This design was run with modified .lib files in place of the original ASAP7 PDK's. Gate delays, capacitances and power were changed (see the excerpt below), so these are not the results of the original ASAP7. The PDK's .lef, .gds and wire RC files are unchanged.

File: config.mk
export PLATFORM = asap7
export DESIGN_NAME = read_req_issuer
export DESIGN_NICKNAME = d
export VERILOG_FILES = /design/src/rtl/read_req_issuer.sv
export SDC_FILE = /design/constraint.sdc
export NUM_CORES = 1
export LEC_CHECK = 0
export ABC_AREA = 1
export BUFFER_PORTS_ARGS = -buffer_cell BUFx2_ASAP7_75t_R
export CAP_MARGIN = 10
export CORE_ASPECT_RATIO = 2
export CORE_MARGIN = 1
export CORE_UTILIZATION = 43
export CORNER = TC
export DETAILED_ROUTE_END_ITERATION = 10
export PLACE_DENSITY_LB_ADDON = 0.08
export SYNTH_ARGS = -nofsm -noshare
export SYNTH_HDL_FRONTEND = slang
export SYNTH_SLANG_ARGS = --single-unit
export TC_NLDM_LIB_FILES = /design/modified/asap7sc7p5t_AO_RVT_TT_nldm_211120.lib /design/modified/asap7sc7p5t_INVBUF_RVT_TT_nldm_220122.lib /design/modified/asap7sc7p5t_OA_RVT_TT_nldm_211120.lib /design/modified/asap7sc7p5t_SIMPLE_RVT_TT_nldm_211120.lib /design/modified/asap7sc7p5t_SEQ_RVT_TT_nldm_220123.lib
File: constraint.sdc
# times in ps, capacitances in fF
create_clock -name clk -period 280 [get_ports clk]
set_input_delay 42 -clock clk [delete_from_list [all_inputs] [get_ports clk]]
set_output_delay 42 -clock clk [all_outputs]
set_load 10 [all_outputs]
File: src/rtl/read_req_issuer.sv
// Read request issuer: walks a strided address range, keeps at most MAX_OUTSTANDING
// reads in flight, and checks that in-order responses echo their request address.
module read_req_issuer #(
    parameter int ADDR_WIDTH      = 48,
    parameter int DATA_WIDTH      = 64,
    parameter int LEN_WIDTH       = 16,
    parameter int MAX_OUTSTANDING = 4,
    parameter int STRIDE          = 8
) (
    input  logic                  clk,
    input  logic                  rstn,
    input  logic                  cmd_tvalid,
    output logic                  cmd_tready,
    input  logic [ADDR_WIDTH-1:0] cmd_addr,
    input  logic [LEN_WIDTH-1:0]  cmd_len,
    output logic                  req_addr_tvalid,
    input  logic                  req_addr_tready,
    output logic [ADDR_WIDTH-1:0] req_addr_tdata,
    input  logic                  bak_data_tvalid,
    output logic                  bak_data_tready,
    input  logic [DATA_WIDTH-1:0] bak_data_tdata,
    output logic                  out_tvalid,
    input  logic                  out_tready,
    output logic [DATA_WIDTH-1:0] out_tdata,
    output logic                  busy,
    output logic                  done,
    output logic [15:0]           err_count
);

    localparam int OW = $clog2(MAX_OUTSTANDING + 1);

    typedef enum logic [1:0] {IDLE, ISSUE, DRAIN} state_t;

    state_t                state_q, state_d;
    logic [LEN_WIDTH-1:0]  req_rem_q, req_rem_d;
    logic [LEN_WIDTH-1:0]  resp_rem_q, resp_rem_d;
    logic [OW-1:0]         outstanding_q, outstanding_d;
    logic [ADDR_WIDTH-1:0] next_addr_q, next_addr_d;
    logic [ADDR_WIDTH-1:0] exp_addr_q, exp_addr_d;
    logic                  done_q, done_d;
    logic [15:0]           err_q, err_d;

    logic                  resp_active;
    logic                  req_hs;
    logic                  resp_hs;
    logic                  resp_dec;
    logic                  drop;
    logic                  mismatch;
    logic [DATA_WIDTH-1:0] exp_data;

    assign resp_active     = (resp_rem_q != '0);
    assign req_addr_tvalid = (state_q == ISSUE) && (req_rem_q != '0)
                             && (outstanding_q < OW'(MAX_OUTSTANDING));
    assign req_addr_tdata  = next_addr_q;
    assign req_hs          = req_addr_tvalid && req_addr_tready;

    // Responses pass straight through while some are still owed; otherwise they are sunk.
    assign bak_data_tready = resp_active ? out_tready : 1'b1;
    assign out_tvalid      = resp_active && bak_data_tvalid;
    assign out_tdata       = bak_data_tdata;
    assign resp_hs         = resp_active && bak_data_tvalid && out_tready;
    assign resp_dec        = resp_hs && (outstanding_q != '0);
    assign drop            = !resp_active && bak_data_tvalid;

    // Size cast zero-extends or truncates the expected address to the data width.
    assign exp_data        = DATA_WIDTH'(exp_addr_q);
    assign mismatch        = resp_hs && (bak_data_tdata != exp_data);

    assign cmd_tready      = (state_q == IDLE);
    assign busy            = (state_q != IDLE);
    assign done            = done_q;
    assign err_count       = err_q;

    always_comb begin
        state_d       = state_q;
        req_rem_d     = req_rem_q;
        resp_rem_d    = resp_rem_q;
        outstanding_d = outstanding_q;
        next_addr_d   = next_addr_q;
        exp_addr_d    = exp_addr_q;
        done_d        = 1'b0;
        err_d         = err_q;

        if (req_hs) begin
            next_addr_d = next_addr_q + ADDR_WIDTH'(STRIDE);
            req_rem_d   = req_rem_q - LEN_WIDTH'(1);
        end
        if (resp_hs) begin
            exp_addr_d = exp_addr_q + ADDR_WIDTH'(STRIDE);
            resp_rem_d = resp_rem_q - LEN_WIDTH'(1);
        end
        if (req_hs && !resp_dec) begin
            outstanding_d = outstanding_q + OW'(1);
        end else if (!req_hs && resp_dec) begin
            outstanding_d = outstanding_q - OW'(1);
        end
        if ((mismatch || drop) && (err_q != 16'hFFFF)) begin
            err_d = err_q + 16'd1;
        end

        case (state_q)
            IDLE: begin
                if (cmd_tvalid) begin
                    if (cmd_len == '0) begin
                        done_d = 1'b1;
                    end else begin
                        state_d       = ISSUE;
                        req_rem_d     = cmd_len;
                        resp_rem_d    = cmd_len;
                        outstanding_d = '0;
                        next_addr_d   = cmd_addr;
                        exp_addr_d    = cmd_addr;
                    end
                end
            end
            ISSUE, DRAIN: begin
                if (state_q == ISSUE && req_hs && req_rem_q == LEN_WIDTH'(1)) begin
                    state_d = DRAIN;
                end
                if (resp_hs && resp_rem_q == LEN_WIDTH'(1)) begin
                    state_d       = IDLE;
                    done_d        = 1'b1;
                    req_rem_d     = '0;
                    outstanding_d = '0;
                end
            end
            default: state_d = IDLE;
        endcase
    end

    always_ff @(posedge clk or negedge rstn) begin
        if (!rstn) begin
            state_q       <= IDLE;
            req_rem_q     <= '0;
            resp_rem_q    <= '0;
            outstanding_q <= '0;
            next_addr_q   <= '0;
            exp_addr_q    <= '0;
            done_q        <= 1'b0;
            err_q         <= '0;
        end else begin
            state_q       <= state_d;
            req_rem_q     <= req_rem_d;
            resp_rem_q    <= resp_rem_d;
            outstanding_q <= outstanding_d;
            next_addr_q   <= next_addr_d;
            exp_addr_q    <= exp_addr_d;
            done_q        <= done_d;
            err_q         <= err_d;
        end
    end

endmodule
File: asap7_excerpts/config.mk
# From asap7/config.mk (excerpt)
# The design's config.mk overrides what is set with ?=.
export DONT_USE_CELLS          = *x1p*_ASAP7* *xp*_ASAP7*
export DONT_USE_CELLS          += SDF* ICG*
export MIN_ROUTING_LAYER       ?= M2
export MIN_CLK_ROUTING_LAYER   ?= M4
export MAX_ROUTING_LAYER       ?= M7
File: asap7_excerpts/tech.lef
# From asap7/lef/asap7_tech_1x_201209.lef (excerpt)
LAYER M2
  TYPE ROUTING ;
  DIRECTION HORIZONTAL ;
  WIDTH 0.018 ;
  PITCH 0.045 0.036 ;
END M2
LAYER M3
  TYPE ROUTING ;
  DIRECTION VERTICAL ;
  PITCH 0.036 ;
  WIDTH 0.018 ;
END M3
LAYER M4
  TYPE ROUTING ;
  DIRECTION HORIZONTAL ;
  PITCH 0.048 ;
  WIDTH 0.024 ;
END M4
LAYER M5
  TYPE ROUTING ;
  DIRECTION VERTICAL ;
  PITCH 0.048 ;
  WIDTH 0.024 ;
END M5
LAYER M6
  TYPE ROUTING ;
  DIRECTION HORIZONTAL ;
  PITCH 0.064 ;
  WIDTH 0.032 ;
END M6
LAYER M7
  TYPE ROUTING ;
  DIRECTION VERTICAL ;
  PITCH 0.064 ;
  WIDTH 0.032 ;
  TYPE ROUTING ;
  DIRECTION VERTICAL ;
END M7
# From asap7/lef/asap7sc7p5t_28_R_1x_220121a.lef (excerpt)
SITE asap7sc7p5t
  CLASS CORE ;
  SIZE 0.054 BY 0.270 ;
END asap7sc7p5t
File: asap7_excerpts/setRC.tcl
# From asap7/setRC.tcl (excerpt)
# kohm/um and fF/um, for estimates until the routed wires are extracted.
set_layer_rc -layer M2 -resistance 4.62311E-02 -capacitance 1.84542E-01
set_layer_rc -layer M3 -resistance 3.63251E-02 -capacitance 1.53955E-01
set_layer_rc -layer M4 -resistance 2.03083E-02 -capacitance 1.89434E-01
set_layer_rc -layer M5 -resistance 1.93005E-02 -capacitance 1.71593E-01
set_layer_rc -layer M6 -resistance 1.18619E-02 -capacitance 1.76146E-01
set_layer_rc -layer M7 -resistance 1.25311E-02 -capacitance 1.47030E-01
set_wire_rc -signal -resistance 3.23151E-02 -capacitance 1.73323E-01
set_wire_rc -clock -resistance 5.13971E-02 -capacitance 1.44549E-01
File: asap7_excerpts/modified/cells.lib
/* modified .lib (not the original values) */
/* An excerpt, not the whole library; the values are the modified ones that the flow read. It holds,
   for a selection of cell families, the type with the most instances after synthesis of the first
   run. Some cells of the worst setup path after layout of the first run are included. Some of that
   path's arcs have their delay table, with only the index points near the path's slews and loads.
   Of an arc's conditions, only those that set its delay on the path are kept. The other tables are
   samples, cut to their first index points. Units and nominal conditions, the same in each file,
   are given once. Other cells, attributes and tables are omitted. */
/* /design/modified/asap7sc7p5t_AO_RVT_TT_nldm_211120.lib (modified) */
library (asap7sc7p5t_AO_RVT_TT_nldm_211120) {
  delay_model : table_lookup;
  capacitive_load_unit (1,ff);
  leakage_power_unit : "1pW";
  time_unit : "1ps";
  voltage_unit : "1V";
  nom_voltage : 0.7;
  lu_table_template (delay_template_7x7_x1) {
    variable_1 : input_net_transition;
    variable_2 : total_output_net_capacitance;
  }
  cell (AOI21x1_ASAP7_75t_R) {
    area : 0.11664;
    leakage_power () {
      value : 140.924;
    }
    pin (Y) {
      direction : output;
      function : "(!A1 * !B) + (!A2 * !B)";
      timing () {
        related_pin : "B";
        timing_sense : negative_unate;
        timing_type : combinational;
        when : "(A1 * !A2)";
        cell_rise (delay_template_7x7_x1) {
          index_1 ("10, 20, 40, 80");
          index_2 ("1.44, 2.88");
          values ( \
            "10.5841, 14.6965", \
            "12.9046, 16.9698", \
            "16.7705, 21.6626", \
            "21.8763, 28.467" \
          );
        }
      }
    }
    pin (A1) {
      direction : input;
      capacitance : 1.34615;
    }
    pin (A2) {
      direction : input;
      capacitance : 1.16558;
    }
    pin (B) {
      direction : input;
      capacitance : 1.37259;
    }
  }
}
/* /design/modified/asap7sc7p5t_INVBUF_RVT_TT_nldm_220122.lib (modified) */
library (asap7sc7p5t_INVBUF_RVT_TT_nldm_211120) {
  lu_table_template (delay_template_7x7_x1) {
    variable_1 : input_net_transition;
    variable_2 : total_output_net_capacitance;
  }
  cell (BUFx2_ASAP7_75t_R) {
    area : 0.0729;
    leakage_power () {
      value : 126.876;
    }
    pin (Y) {
      direction : output;
      function : "A";
      timing () {
        related_pin : "A";
        timing_sense : positive_unate;
        timing_type : combinational;
        cell_rise (delay_template_7x7_x1) {
          index_1 ("5, 10, 20");
          index_2 ("1.44, 2.88");
          values ( \
            "10.6262, 12.7067", \
            "11.7417, 13.7784", \
            "13.7688, 15.8193" \
          );
        }
      }
    }
    pin (A) {
      direction : input;
      capacitance : 0.742648;
    }
  }
  cell (INVx1_ASAP7_75t_R) {
    area : 0.04374;
    leakage_power () {
      value : 67.5296;
    }
    pin (Y) {
      direction : output;
      function : "!A";
    }
    pin (A) {
      direction : input;
      capacitance : 0.737714;
    }
  }
  cell (INVx4_ASAP7_75t_R) {
    area : 0.08748;
    pin (Y) {
      direction : output;
      function : "!A";
      timing () {
        related_pin : "A";
        timing_sense : negative_unate;
        timing_type : combinational;
        cell_fall (delay_template_7x7_x1) {
          index_1 ("20, 40, 80");
          index_2 ("11.52, 23.04");
          values ( \
            "14.0553, 21.3394", \
            "18.7813, 26.9424", \
            "25.2133, 36.1136" \
          );
        }
      }
    }
    pin (A) {
      direction : input;
      capacitance : 2.78038;
    }
  }
}
/* /design/modified/asap7sc7p5t_OA_RVT_TT_nldm_211120.lib (modified) */
library (asap7sc7p5t_OA_RVT_TT_nldm_211120) {
  lu_table_template (delay_template_7x7_x1) {
    variable_1 : input_net_transition;
    variable_2 : total_output_net_capacitance;
  }
  cell (OAI21x1_ASAP7_75t_R) {
    area : 0.11664;
    leakage_power () {
      value : 112.068;
    }
    pin (Y) {
      direction : output;
      function : "(!A1 * !A2) + (!B)";
      timing () {
        related_pin : "A1";
        timing_sense : negative_unate;
        timing_type : combinational;
        cell_rise (delay_template_7x7_x1) {
          index_1 ("5, 10");
          index_2 ("0.72, 1.44");
          values ( \
            "7.95533, 10.1497", \
            "9.12342, 11.3398" \
          );
        }
      }
    }
    pin (A1) {
      direction : input;
      capacitance : 1.47949;
    }
    pin (A2) {
      direction : input;
      capacitance : 1.26682;
    }
    pin (B) {
      direction : input;
      capacitance : 1.66342;
    }
  }
}
/* /design/modified/asap7sc7p5t_SIMPLE_RVT_TT_nldm_211120.lib (modified) */
library (asap7sc7p5t_SIMPLE_RVT_TT_nldm_211120) {
  lu_table_template (delay_template_7x7_x1) {
    variable_1 : input_net_transition;
    variable_2 : total_output_net_capacitance;
  }
  power_lut_template (power_template_7x7_x1) {
    variable_1 : input_transition_time;
    variable_2 : total_output_net_capacitance;
  }
  cell (AND3x1_ASAP7_75t_R) {
    area : 0.08748;
    leakage_power () {
      value : 81.6156;
    }
    pin (Y) {
      direction : output;
      function : "(A * B * C)";
      timing () {
        related_pin : "A";
        timing_sense : positive_unate;
        timing_type : combinational;
        cell_rise (delay_template_7x7_x1) {
          index_1 ("5, 10");
          index_2 ("0.72, 1.44, 2.88");
          values ( \
            "19.2748, 22.6033, 28.2957", \
            "20.4151, 23.7853, 29.4122" \
          );
        }
      }
    }
    pin (A) {
      direction : input;
      capacitance : 0.760784;
    }
    pin (B) {
      direction : input;
      capacitance : 0.713389;
    }
    pin (C) {
      direction : input;
      capacitance : 0.712454;
    }
  }
  cell (NAND2x1_ASAP7_75t_R) {
    area : 0.08748;
    leakage_power () {
      value : 103.096;
    }
    pin (Y) {
      direction : output;
      function : "(!A) + (!B)";
    }
    pin (A) {
      direction : input;
      capacitance : 1.19812;
    }
    pin (B) {
      direction : input;
      capacitance : 1.1983;
    }
  }
  cell (NAND2x2_ASAP7_75t_R) {
    area : 0.1458;
    pin (Y) {
      direction : output;
      function : "(!A) + (!B)";
      timing () {
        related_pin : "A";
        timing_sense : negative_unate;
        timing_type : combinational;
        cell_rise (delay_template_7x7_x1) {
          index_1 ("10, 20");
          index_2 ("2.88, 5.76, 11.52");
          values ( \
            "11.0972, 15.4586, 23.9565", \
            "13.8306, 18.1566, 26.6751" \
          );
        }
      }
    }
    pin (A) {
      direction : input;
      capacitance : 2.32568;
    }
    pin (B) {
      direction : input;
      capacitance : 2.46782;
    }
  }
  cell (NOR2x1_ASAP7_75t_R) {
    area : 0.08748;
    leakage_power () {
      value : 95.1928;
    }
    pin (Y) {
      direction : output;
      function : "(!A * !B)";
      internal_power () {
        related_pin : "B";
        rise_power (power_template_7x7_x1) {
          index_1 ("5, 10, 20");
          index_2 ("0.72, 1.44");
          values ( \
            "0.216677, 0.220923", \
            "0.209807, 0.216342", \
            "0.205091, 0.208572" \
          );
        }
      }
    }
    pin (A) {
      direction : input;
      capacitance : 1.31178;
    }
    pin (B) {
      direction : input;
      capacitance : 1.33251;
    }
  }
  cell (NOR2x2_ASAP7_75t_R) {
    area : 0.1458;
    pin (Y) {
      direction : output;
      function : "(!A * !B)";
      timing () {
        related_pin : "B";
        timing_sense : negative_unate;
        timing_type : combinational;
        cell_rise (delay_template_7x7_x1) {
          index_1 ("5, 10, 20, 40");
          index_2 ("11.52, 23.04");
          values ( \
            "15.5498, 27.9288", \
            "16.4619, 28.8989", \
            "18.2366, 30.5946", \
            "21.8006, 34.1994" \
          );
        }
      }
    }
    pin (A) {
      direction : input;
      capacitance : 2.52933;
    }
    pin (B) {
      direction : input;
      capacitance : 2.68659;
    }
  }
  cell (NOR3x2_ASAP7_75t_R) {
    area : 0.2916;
    pin (Y) {
      direction : output;
      function : "(!A * !B * !C)";
      timing () {
        related_pin : "A";
        timing_sense : negative_unate;
        timing_type : combinational;
        cell_rise (delay_template_7x7_x1) {
          index_1 ("10, 20, 40");
          index_2 ("5.76, 11.52, 23.04");
          values ( \
            "10.839, 17.1089, 29.6427", \
            "12.428, 18.8145, 31.3462", \
            "15.5362, 22.071, 34.6574" \
          );
        }
      }
    }
    pin (A) {
      direction : input;
      capacitance : 3.48833;
    }
    pin (B) {
      direction : input;
      capacitance : 3.41142;
    }
    pin (C) {
      direction : input;
      capacitance : 3.14699;
    }
  }
  cell (OR3x1_ASAP7_75t_R) {
    area : 0.08748;
    leakage_power () {
      value : 118.544;
    }
    pin (Y) {
      direction : output;
      function : "(A) + (B) + (C)";
      timing () {
        related_pin : "A";
        timing_sense : positive_unate;
        timing_type : combinational;
        cell_rise (delay_template_7x7_x1) {
          index_1 ("5, 10, 20");
          index_2 ("0.72, 1.44, 2.88");
          values ( \
            "12.7725, 15.7104, 21.2935", \
            "14.3812, 17.3135, 22.9054", \
            "17.1412, 20.0806, 25.6787" \
          );
        }
      }
    }
    pin (A) {
      direction : input;
      capacitance : 0.567849;
    }
    pin (B) {
      direction : input;
      capacitance : 0.53094;
    }
    pin (C) {
      direction : input;
      capacitance : 0.531214;
    }
  }
  cell (TIEHIx1_ASAP7_75t_R) {
    area : 0.04374;
    leakage_power () {
      value : 1.0522;
    }
    pin (H) {
      direction : output;
      function : "1";
    }
  }
  cell (XOR2x2_ASAP7_75t_R) {
    area : 0.16038;
    leakage_power () {
      value : 179.471;
    }
    pin (Y) {
      direction : output;
      function : "(A * !B) + (!A * B)";
      timing () {
        related_pin : "A";
        timing_sense : positive_unate;
        timing_type : combinational;
        when : "!B";
        cell_rise (delay_template_7x7_x1) {
          index_1 ("5, 10");
          index_2 ("1.44, 2.88, 5.76");
          values ( \
            "11.6466, 13.6219, 17.0071", \
            "12.2566, 14.2304, 17.6156" \
          );
        }
      }
      internal_power () {
        related_pin : "B";
        when : "!A";
        rise_power (power_template_7x7_x1) {
          index_1 ("5, 10");
          index_2 ("1.44, 2.88, 5.76");
          values ( \
            "0.192117, 0.198125, 0.205806", \
            "0.189398, 0.195738, 0.203525" \
          );
        }
      }
    }
    pin (A) {
      direction : input;
      capacitance : 0.985296;
    }
    pin (B) {
      direction : input;
      capacitance : 1.04007;
    }
  }
}
/* /design/modified/asap7sc7p5t_SEQ_RVT_TT_nldm_220123.lib (modified) */
library (asap7sc7p5t_SEQ_RVT_TT_nldm_220123) {
  lu_table_template (delay_template_7x7) {
    variable_1 : input_net_transition;
    variable_2 : total_output_net_capacitance;
  }
  power_lut_template (passive_power_template_7x1) {
    variable_1 : input_transition_time;
  }
  cell (DFFASRHQNx1_ASAP7_75t_R) {
    area : 0.37908;
    leakage_power () {
      value : 242.386;
    }
    pin (QN) {
      direction : output;
      function : "IQN";
      timing () {
        related_pin : "CLK";
        timing_sense : non_unate;
        timing_type : rising_edge;
        cell_fall (delay_template_7x7) {
          index_1 ("10, 20, 40");
          index_2 ("1.44, 2.88, 5.76");
          values ( \
            "41.9005, 48.2618, 57.6621", \
            "44.2518, 50.6143, 60.0164", \
            "48.2173, 54.5817, 63.9866" \
          );
        }
      }
    }
    pin (CLK) {
      direction : input;
      capacitance : 0.629543;
      internal_power () {
        when : "(!D * !RESETN * !SETN * !QN)";
        rise_power (passive_power_template_7x1) {
          index_1 ("5, 10, 20");
          values ( \
            "0.360469, 0.356546, 0.349958" \
          );
        }
      }
    }
    pin (D) {
      direction : input;
      capacitance : 0.763883;
    }
    pin (RESETN) {
      direction : input;
      capacitance : 1.00611;
    }
    pin (SETN) {
      direction : input;
      capacitance : 1.46805;
    }
    ff (IQN,IQNN) {
      clear : "!SETN";
      clocked_on : "CLK";
      next_state : "!D";
      preset : "!RESETN";
    }
  }
}
The following results are with the modified .lib, not the original.
# Use of the excerpt's cells after synthesis of the first run
[synth_cells_by_type]
columns = ["lib_cell", "n", "total_area_um2"]
rows = [
  ["NOR2x1", 260, 22.745],
  ["INVx1", 188, 8.223],
  ["NAND2x1", 181, 15.834],
  ["DFFASRHQNx1", 147, 55.725],
  ["XOR2x2", 108, 17.321],
  ["OAI21x1", 88, 10.264],
  ["BUFx2", 79, 5.759],
  ["AOI21x1", 45, 5.249],
  ["AND3x1", 44, 3.849],
  ["NAND2x2", 8, 1.166],
  ["NOR2x2", 7, 1.021],
  ["OR3x1", 6, 0.525],
  ["NOR3x2", 2, 0.583],
  ["INVx4", 2, 0.175],
  ["TIEHIx1", 1, 0.044],
  ["types not in the excerpt (22)", 297, 37.952],
  ["total", 1463, 186.434],
]

# Cell delays on the worst setup path of the routed design of the first run
# With extracted wires. A load is pins plus wire; the timer also models wire resistance, so a delay can differ from the table's value at that load.
[layout_path_start]
kind = "flip-flop to flip-flop"
launch_clk_at_ps = 56.5
[layout_arcs]
columns = ["lib_cell", "arc", "edges", "wire_delay_in_ps", "input_transition_ps", "output_load_fF", "cell_delay_ps"]
rows = [
  ["DFFASRHQNx1", "CLK to QN", "rise to fall", 0.0, 10.3, 5.46, 56.4],
  ["NAND2x2", "B to Y", "fall to rise", 0.7, 39.8, 4.20, 19.0],
  ["NOR2x2", "B to Y", "rise to fall", 0.6, 22.4, 4.77, 10.3],
  ["NAND2x2", "A to Y", "fall to rise", 0.3, 14.1, 8.21, 18.5],
  ["NOR2x2", "A to Y", "rise to fall", 3.6, 35.7, 6.64, 15.0],
  ["NOR3x2", "A to Y", "fall to rise", 1.0, 18.6, 17.76, 23.3],
  ["INVx4", "A to Y", "rise to fall", 5.3, 53.3, 15.54, 23.2],
  ["AOI21x1", "B to Y", "fall to rise", 1.9, 31.8, 2.85, 19.5],
  ["NOR2x2", "B to Y", "rise to fall", 0.3, 25.4, 4.92, 10.6],
  ["NOR2x2", "B to Y", "fall to rise", 0.8, 15.8, 18.27, 22.8],
  ["NOR2x1", "B to Y", "rise to fall", 4.7, 51.8, 1.41, 11.7],
  ["NOR2x1", "B to Y", "fall to rise", 0.1, 12.2, 0.84, 5.9],
]
[layout_path_end]
t_arrival_ps = 312.1
required_time_ps = 320.9
setup_slack_ps = 8.8

The following results are with the modified .lib, not the original.
==> flow_summary.yaml, run 1 <==
sta:
  drv_slew: 0
  finalCritPeriodShare: 0.969
  finalSetupViolations: 0
  hold_viol: 0
  finClkSkew_ps: 7.39
  slew_headroom: 0.671
  tns_ps: 0
  timing.fmax_mhz: 3690
  worst_pin_slew_ps: 105
  rsz0062_at_grt: "no"
  worst_hold_slack_ps: 2.89
  fin_crit_ps: 271
yosys:
  ys_ff_latch: 147
  syn_avg_cell_area_sq_um: 0.127
  synth_flop_cell: "DFFASRHQNx1"
  synth_warnings: 1
  synth_cells: 1463
  yosysTopAreaCell: "DFFASRHQNx1"
  synthDominantCellAreaShare: 0.299
  synthTopCellsByArea: "DFFASRHQNx1 (30%), NOR2x1 (12%), XOR2x2 (9.3%), NAND2x1 (8.5%), NOR3x1 (5.5%)"
  yosysUniqueCellTypes: 37
  async_flop_share: 1.00
  netlist_area_sq_um: 186
  synth_seq_area_share: 0.299
cts:
  cts_tree: "built"
  cts_buffers: 17
  htreeDepth: 4
  cts_root_buf: "BUFx8"
  cts_num_sinks: 147
  clockBufferDepth: 2
  insertion_delay_ps: 58
  cts_resized: 0
  clk_pin_slew_ps: 13
setup_path:
  crit_arrival_ps: 312
  cp_slowest_cell: "DFFASRHQNx1"
  worst_setup_path_start_kind: "flip-flop"
  path_class: "flip-flop to flip-flop"
  cpPeakStageDelay_ps: 56
  path_cells: "NAND2x2, NOR2x2, NAND2x2, NOR2x2, NOR3x2, INVx4, AOI21x1, NOR2x2, NOR2x2, NOR2x1, NOR2x1"
  crit_path_frequent_cell: "NOR2x2"
  endpoint_kind: "flip-flop"
  path_max_fanout: 12
  cp.required_ps: 321
pwr:
  seq_power_share: 0.304
  p_per_area_nw_per_um2: 27700
  p_clk_frac: 0.148
  vdd_drop_max_uv: 9140
  p_sw_uw: 3120
  leakage_uw: 0.145
  sw_frac_of_total: 0.502
  p_comb_frac: 0.547
  internal_power_uw: 3100
  total_power_uw: 6220
detailed_routing:
  drt_iter0_drc: 159
  avgViaCountPerCell: 6.46
  ant_nets: 0
  dr_total_vias: 13400
  drc: 0
  first_pass_iters: 4
  wl_per_cell_um: 2.47
  finalWirelength_um: 5110
flow_run:
  maxCapViolCount: 0
global_route:
  grt_pass1_wl_um: 7520
  grt_pass1_vias: 13000
  grt_max_degree: 48
  grt_overflow: 0
  grt_usage: 0.118
placed_design:
  routabilityCongestion: 0.588
  dp_hpwl_um: 4360
  io_buffers: 267
floorplanning:
  die-width_um: 16.7
  io_pins: 268
  start_util: 0.435
  core_sq_um: 428
  die_h_um: 31.4
  dieArea_sq_um: 526
  rows: 108
run_status:
  status: "finished clean"
min_path:
  hold_class: "input port to flip-flop"
cells_and_area:
  final_core_util: 0.525
  fillers: 2453
  syn2layout_area_growth_pct: 20.6
  drive_above_1_share: 0.323
  diodes: 0
  final_nets: 1979
==> cell type report <==
| type | count | area, sq um | area share |
|---|---|---|---|
| Sequential cell | 147 | 55.7 | 0.248 |
| Clock inverter | 13 | 3.62 | 0.0161 |
| Tie cell | 147 | 6.43 | 0.0286 |
| Timing Repair Buffer | 319 | 24.4 | 0.109 |
| Inverter | 200 | 9.01 | 0.0401 |
| Tap cell | 216 | 6.30 | 0.0280 |
| Clock buffer | 19 | 5.95 | 0.0265 |
| Multi-Input combinational cell | 1013 | 113 | 0.504 |
==> placed cells by master, fill, tap and decap left out, types with 6 or more instances in the layout <==
master / count
NOR3x1: 64
AND2x2: 38
NOR2x2: 7
AOI21x1: 45
XOR2x2: 108
NOR2x1: 260
NAND2x2: 8
BUFx6f: 10
OAI21x1: 88
BUFx16f: 18
BUFx3: 22
NAND2x1: 181
INVx1: 188
OA21x2: 23
XNOR2x2: 46
AO21x1: 33
OR3x1: 6
AOI22x1: 10
BUFx2: 286
NAND3x1: 28
DFFASRHQNx1: 147
TIEHIx1: 147
INVx2: 8
AND3x1: 44
==> logic make-up (layout without fill, tap and decap cells) <==
| kind of cell | Yosys count | after routing | share of synthesized area |
|---|---|---|---|
| AO/OA/AOI/OAI | 206 | 206 | 0.124 |
| buffers and inverters | 302 | 551 | 0.0925 |
| AND/OR/NAND/NOR | 652 | 652 | 0.351 |
| flip-flops | 147 | 147 | 0.299 |
| other | 1 | 147 | 0.000235 |
| XOR/XNOR | 155 | 155 | 0.133 |
==> worst max-delay path, delay by kind of cell (launching register included) <==
family	cells	cell delay [ps]
DFF	1	56
buffers and inverters	1	23
and+or+nand+nor	9	137
AOI/OAI and AO/OA	1	20
==> synth_stat cells (5+ instances only) <==
| library cell | instances |
|---|---|
| OAI21x1 | 88 |
| XNOR2x2 | 46 |
| NAND2x1 | 181 |
| INVx2 | 8 |
| OAI22x1 | 5 |
| NAND2x2 | 8 |
| BUFx3 | 14 |
| AND2x2 | 38 |
| XOR2x2 | 108 |
| DFFASRHQNx1 | 147 |
| NOR2x1 | 260 |
| AND4x1 | 5 |
| AO21x1 | 33 |
| AOI22x1 | 10 |
| BUFx4f | 6 |
| INVx1 | 188 |
| NAND3x1 | 28 |
| BUFx2 | 79 |
| OR2x2 | 5 |
| NOR3x1 | 64 |
| NOR2x2 | 7 |
| AOI21x1 | 45 |
| OA21x2 | 23 |
| OR3x1 | 6 |
| AND3x1 | 44 |
==> state kept, by name (all words and copies together), names as in the netlist <==
register,flops
req_rem_q,16
state_q,2
outstanding_q,3
req_addr_tdata,47
err_count,16
done,1
resp_rem_q,16
exp_addr_q,46
==> through the flow <==
step,instance area (sq um),std cells,setup WS [ps]
after floorplan,193,1609,37.2
after CTS,225,2072,3.18
after global placement,214,2020,19.6
after detailed placement,214,2020,15.3
final,225,2074,8.80
after global routing,225,2074,0.445
==> repair_timing <==
| action | 4_1_cts | 5_1_grt |
|---|---|---|
| setup endpoints to repair | 0 | 12 |
| setup buffers | 0 | 2 |
| hold buffers | 20 | 0 |
| endpoints found under the hold margin | 41 | 0 |
==> routing by layer <==
| layer | share of wire | vias to the layer above | wire (um) | track usage |
|---|---|---|---|---|
| M5 | 0.040 | 2 | 205 | 0.0355 |
| M7 | 0.0016 | - | 8 | 0.00168 |
| M2 | 0.31 | 7456 | 1600 | 0.215 |
| M6 | 0 | 2 | 0 | 0 |
| M3 | 0.58 | 675 | 2980 | 0.289 |
| M4 | 0.062 | 160 | 318 | 0.0234 |
| M1 | - | 5095 | - | - |
==> power by group through the flow <==
stage	clock, uW	combinational, uW	sequential (uW)
final	924	3410	1890
after global routing	951	3530	1920
after CTS	933	3420	1900
after detailed placement	0	3400	1920
after global placement	0	3390	1910
after floorplan	0	2990	1800
==> worst paths after layout <==
kind | from | endpoint | slack [ps] | depth (start not counted)
max | resp_rem_q[0] | err_count[2] | 9 | 11
min reg2reg | req_addr_tdata[5] | req_addr_tdata[5] | 49 | 1
min in group asynchronous | rstn | req_addr_tdata[24] | 10 | 3
min | cmd_addr[35] | req_addr_tdata[35] | 3 | 3
max in group asynchronous | rstn | req_addr_tdata[44] | 193 | 4
max reg2reg | resp_rem_q[0] | err_count[2] | 9 | 11
No activity file was read; power rests on OpenSTA's default activity.
==> inputs of run 2 (changes only) <==
--- a/config.mk
+++ b/config.mk
@@ -5,7 +5,6 @@
 export SDC_FILE = /design/constraint.sdc
 export NUM_CORES = 1
 export LEC_CHECK = 0
-export ABC_AREA = 1
 export BUFFER_PORTS_ARGS = -buffer_cell BUFx2_ASAP7_75t_R
 export CAP_MARGIN = 10
 export CORE_ASPECT_RATIO = 2
The following results are with the modified .lib, not the original.
==> flow_summary.yaml, run 2 <==
setup_path:
  path_class: "flip-flop to flip-flop"
  cp.required_ps: 319
  reg2reg_slack_ps: -36
  endpoint_kind: "flip-flop"
  crit_arrival_ps: 355
  worst_setup_path_start_kind: "flip-flop"
  path_max_fanout: 4
floorplanning:
  rows: 93
  die-width_um: 14.7
  start_util: 0.437
  die_h_um: 27.4
  dieArea_sq_um: 403
  core_sq_um: 317
  io_pins: 268
placed_design:
  dp_hpwl_um: 3320
  pre_cts_ws_ps: -35.8
  placed_area_sq_um: 176
  io_buffers: 267
  routabilityCongestion: 0.592
sta:
  worst_hold_slack_ps: 3.21
  finalSetupViolations: 65
  timing.fmax_mhz: 3160
  slew_headroom: 0.533
  finClkSkew_ps: 7.89
  worst_slack_ps: -36.4
  finalCritPeriodShare: 1.13
  drv_slew: 0
  worst_pin_slew_ps: 149
  hold_viol: 0
  rsz0062_at_grt: "yes"
  fin_crit_ps: 316
global_route:
  grt_pass1_wl_um: 6030
  grt_overflow: 0
  grt_pass1_vias: 11000
  grt_max_degree: 61
  grt_usage: 0.123
yosys:
  yosysMostFrequentCell: "DFFASRHQNx1"
  synth_warnings: 1
  netlist_area_sq_um: 139
  synthDominantCellAreaShare: 0.402
  synth_fa_ha_area_frac: 0
  yosysUniqueCellTypes: 33
  synth_cells: 985
  synth_seq_area_share: 0.402
  synth_compound_area_frac: 0.126
  yosysTopAreaCell: "DFFASRHQNx1"
  synthTopCellsByArea: "DFFASRHQNx1 (40%), XNOR2x2 (14%), AO21x1 (7.9%), BUFx2 (5.6%), AND3x1 (5.5%)"
  syn_avg_cell_area_sq_um: 0.141
  yosys-top-cells-count: "DFFASRHQNx1 (147), AO21x1 (125), XNOR2x2 (119)"
  synth_simple_gate_area_share: 0.212
  synth-xor-area-share: 0.175
  async_flop_share: 1.00
  synth_flop_cell: "DFFASRHQNx1"
  synth_comb_area_leader: "simple AND/OR/NAND/NOR gates"
  ys_ff_latch: 147
detailed_routing:
  wl_per_cell_um: 2.46
  drc: 0
  avgViaCountPerCell: 6.81
  finalWirelength_um: 4160
  dr_total_vias: 11500
  first_pass_iters: 4
  drt_iter0_drc: 272
  ant_nets: 0
cells_and_area:
  final_cell_mix: "BUFx2 (267), DFFASRHQNx1 (147), TIEHIx1 (147), BUFx3 (147), AO21x1 (125)"
  final_nets: 1623
  multiInputGateArea_sq_um: 72.2
  final_common_cell: "BUFx2"
  design_area_sq_um: 189
  fillers: 1828
  syn2layout_area_growth_pct: 36.3
  regArea_sq_um: 55.7
  diodes: 0
  largest_reg_flops: 47
  drive_above_1_share: 0.469
pwr:
  total_power_uw: 2980
  leakage_uw: 0.152
  p_per_area_nw_per_um2: 15800
  vdd_drop_max_uv: 5020
cts:
  clk_pin_slew_ps: 9
  cts_buffers: 17
  cts_root_buf: "BUFx8"
  cts_tree: "built"
  insertion_delay_ps: 57
  cts_num_sinks: 147
  clockBufferDepth: 2
  htreeDepth: 4
run_status:
  violations: "setup timing"
  status: "finished with violations"
flow_run:
  maxCapViolCount: 0
min_path:
  hold_class: "input port to flip-flop"
-- run 2: logic make-up (layout without fill, tap and decap cells) --
| logic type | after synthesis | after routing |
|---|---|---|
| AO/OA/AOI/OAI | 178 | 178 |
| XOR/XNOR | 151 | 151 |
| buffers and inverters | 195 | 565 |
| flip-flops | 147 | 147 |
| other | 1 | 147 |
| AND/OR/NAND/NOR | 313 | 314 |
-- run 2: repair_timing --
action                                 CTS  global route
setup endpoints to repair               79            79
endpoints found under the hold margin   13             0
pin swaps                               58            30
cloned                                   3             2
hold buffers                             3             0
setup buffers                           22            11
resized for setup                       33            16
-- run 2: worst paths after layout --
kind | startpoint | endpoint | cells past startpoint
max reg2reg | exp_addr_q[3] | exp_addr_q[34] | 8
min in group asynchronous | rstn | err_count[9] | 3
max in group asynchronous | rstn | req_addr_tdata[17] | 3
max | exp_addr_q[3] | exp_addr_q[34] | 8
min | cmd_addr[4] | req_addr_tdata[4] | 2
min reg2reg | err_count[15] | err_count[15] | 1
-- run 2: stage by stage --
stage / setup TNS [ps] / util / std cells
floorplan: -728 / - / 1131
global placement: -1142 / 0.554 / 1620
detailed placement: -1251 / 0.554 / 1620
CTS: -1146 / 0.591 / 1679
global route: -1360 / 0.596 / 1688
finish: -1207 / 0.596 / 1688
-- run 2: layer usage --
metal | GRT usage | wire length, um | vias to the layer above
M1 | - | - | 4210
M2 | 0.225 | 1260 | 6385
M3 | 0.290 | 2350 | 746
M4 | 0.0401 | 396 | 158
M5 | 0.0358 | 148 | 0
M6 | 0 | 0 | 0
M7 | 0 | 0 | -
-- run 2: cell type report --
class	instances	share of cell area
multi-input combinational	643	0.382
sequential	147	0.295
timing repair buffer	447	0.198
clock buffer	30	0.0418
tie	147	0.0340
tap	186	0.0287
inverter	86	0.0199
clock inverter	2	0.00100
-- run 2: critical path: stages, from the launching register on --
cell and delay, ps:
DFFASRHQNx1 42, OR4x1 47, OR4x1 48, OR4x1 42
BUFx3 16, OR3x1 32, OR5x1 40, XOR2x2 18
AO21x1 13
-- run 2: report_power, final --
part           switching [uW]  internal, uW
Combinational             583           484
Clock                     362           544
Sequential               83.1           926
==> inputs of run 3 (changes only) <==
--- a/config.mk
+++ b/config.mk
@@ -9,7 +9,7 @@
 export CAP_MARGIN = 10
 export CORE_ASPECT_RATIO = 2
 export CORE_MARGIN = 1
-export CORE_UTILIZATION = 43
+export CORE_UTILIZATION = 45
 export CORNER = TC
 export DETAILED_ROUTE_END_ITERATION = 10
 export PLACE_DENSITY_LB_ADDON = 0.08
The following results are with the modified .lib, not the original.
==> flow_summary.yaml, run 3 (same netlist as run 2, synthesis figures left out) <==
pwr:
  p_per_area_nw_per_um2: 15600
  internal_power_uw: 1900
  p_sw_uw: 1040
  leakage_uw: 0.153
  p_comb_frac: 0.360
  seq_power_share: 0.343
  p_clk_frac: 0.297
  sw_frac_of_total: 0.354
  vdd_drop_max_uv: 5590
sta:
  hold_viol: 1
  tns_ps: -1055
  finalCritPeriodShare: 1.13
  finalSetupViolations: 62
  timing.fmax_mhz: 3150
  rsz0062_at_grt: "yes"
  slew_headroom: 0.595
  worst_pin_slew_ps: 129
  worst_hold_slack_ps: -1.48
  fin_crit_ps: 317
  drv_slew: 0
  finClkSkew_ps: 6.67
  worst_slack_ps: -37.1
floorplanning:
  start_util: 0.456
  core_sq_um: 304
  die_h_um: 26.8
  dieArea_sq_um: 387
  rows: 91
  die-width_um: 14.4
  io_pins: 268
placed_design:
  io_buffers: 267
  placed_area_sq_um: 176
  pre_cts_ws_ps: -38.0
  dp_hpwl_um: 3260
  routabilityCongestion: 0.581
cells_and_area:
  final_nets: 1635
  diodes: 0
  final_cell_mix: "BUFx2 (270), BUFx3 (156), DFFASRHQNx1 (147), TIEHIx1 (147), AO21x1 (125)"
  syn2layout_area_growth_pct: 36.5
  largest_reg_flops: 47
  drive_above_1_share: 0.474
  design_area_sq_um: 189
  final_common_cell: "BUFx2"
detailed_routing:
  wl_m4_um: 347
  m2Wirelength_um: 1270
  drc: 0
  finalWirelength_um: 4050
  first_pass_iters: 4
  drt_iter0_drc: 199
  dr_total_vias: 11500
  avgViaCountPerCell: 6.80
  ant_nets: 0
  dr_wl_m3_um: 2300
  wl_per_cell_um: 2.39
setup_path:
  endpoint_kind: "flip-flop"
  timing.rr.start: "exp_addr_q[3]"
  crit_arrival_ps: 356
  startpoint: "exp_addr_q[3]"
  path_class: "flip-flop to flip-flop"
  cp.required_ps: 319
  worst_setup_path_start_kind: "flip-flop"
  path_max_fanout: 4
cts:
  cts_num_sinks: 147
  clk_pin_slew_ps: 10
  cts_tree: "built"
  htreeDepth: 4
  insertion_delay_ps: 56
  clockBufferDepth: 2
  cts_root_buf: "BUFx8"
  cts_buffers: 17
global_route:
  grt_pass1_vias: 10800
  grt_pass1_wl_um: 5930
  grt_overflow: 0
  grt_max_degree: 40
  grt_usage: 0.124
run_status:
  violations: "hold timing, setup timing"
  status: "finished with violations"
flow_run:
  maxCapViolCount: 0
min_path:
  hold_class: "input port to async pin"
==> run 3: final timing paths <==
kind	end	depth (start not counted)	slack [ps]
max	exp_addr_q[34]	8	-37
min	err_count[6]	1	-1
max reg2reg	exp_addr_q[34]	8	-37
min reg2reg	err_count[15]	1	45
max in group asynchronous	state_q[1]	2	182
min in group clk	exp_addr_q[2]	2	4
==> run 3: cell type report <==
type | instances | area (sq um)
Tie cell | 147 | 6.43
Clock inverter | 8 | 0.744
Fill cell | 1702 | 114
Timing Repair Buffer | 459 | 38.3
Inverter | 86 | 3.76
Multi-Input combinational cell | 643 | 72.2
Tap cell | 182 | 5.31
Clock buffer | 24 | 6.91
Sequential cell | 147 | 55.7
==> run 3: critical path, cell delays in order (launching register included) <==
cell and delay [ps]:
DFFASRHQNx1 42, OR4x1 46, OR4x1 49, OR4x1 43
BUFx3 16, OR3x1 32, OR5x1 40, XOR2x2 18
AO21x1 13
==> run 3: power groups by stage <==
stage	logic [uW]	clock network, uW	registers [uW]
after detailed placement	1040	0	1020
after global routing	1090	901	1020
final	1060	874	1010
after floorplan	704	0	1060
after global placement	1040	0	1020
after CTS	1060	879	1010
==> run 3: what timing repair did <==
action / in CTS / in global routing
cloned: 2 / 1
pin swaps: 54 / 41
hold buffers: 7 / 0
setup endpoints to repair: 86 / 68
setup buffers: 16 / 18
hold endpoints to repair: 12 / 0
gates resized for setup: 28 / 18
==> run 3: per-layer routing <==
layer | part of all wire | vias up | global-route usage
M1 | - | 4234 | -
M2 | 0.31 | 6412 | 0.232
M7 | 0 | - | 0
M5 | 0.033 | 0 | 0.0360
M3 | 0.57 | 728 | 0.292
M6 | 0 | 0 | 0
M4 | 0.086 | 152 | 0.0387
==> run 3: metrics by stage <==
step | util | hold slack, ps | instances | total power [uW]
6_report | 0.623 | -1.48 | 1696 | 2940
5_1_grt | 0.623 | 0.547 | 1696 | 3010
4_1_cts | 0.616 | 0.704 | 1681 | 2950
3_5_place_dp | 0.580 | 45.8 | 1624 | 2060
3_3_place_gp | 0.580 | 45.7 | 1624 | 2060
2_1_floorplan | - | 27.2 | 1131 | 1770
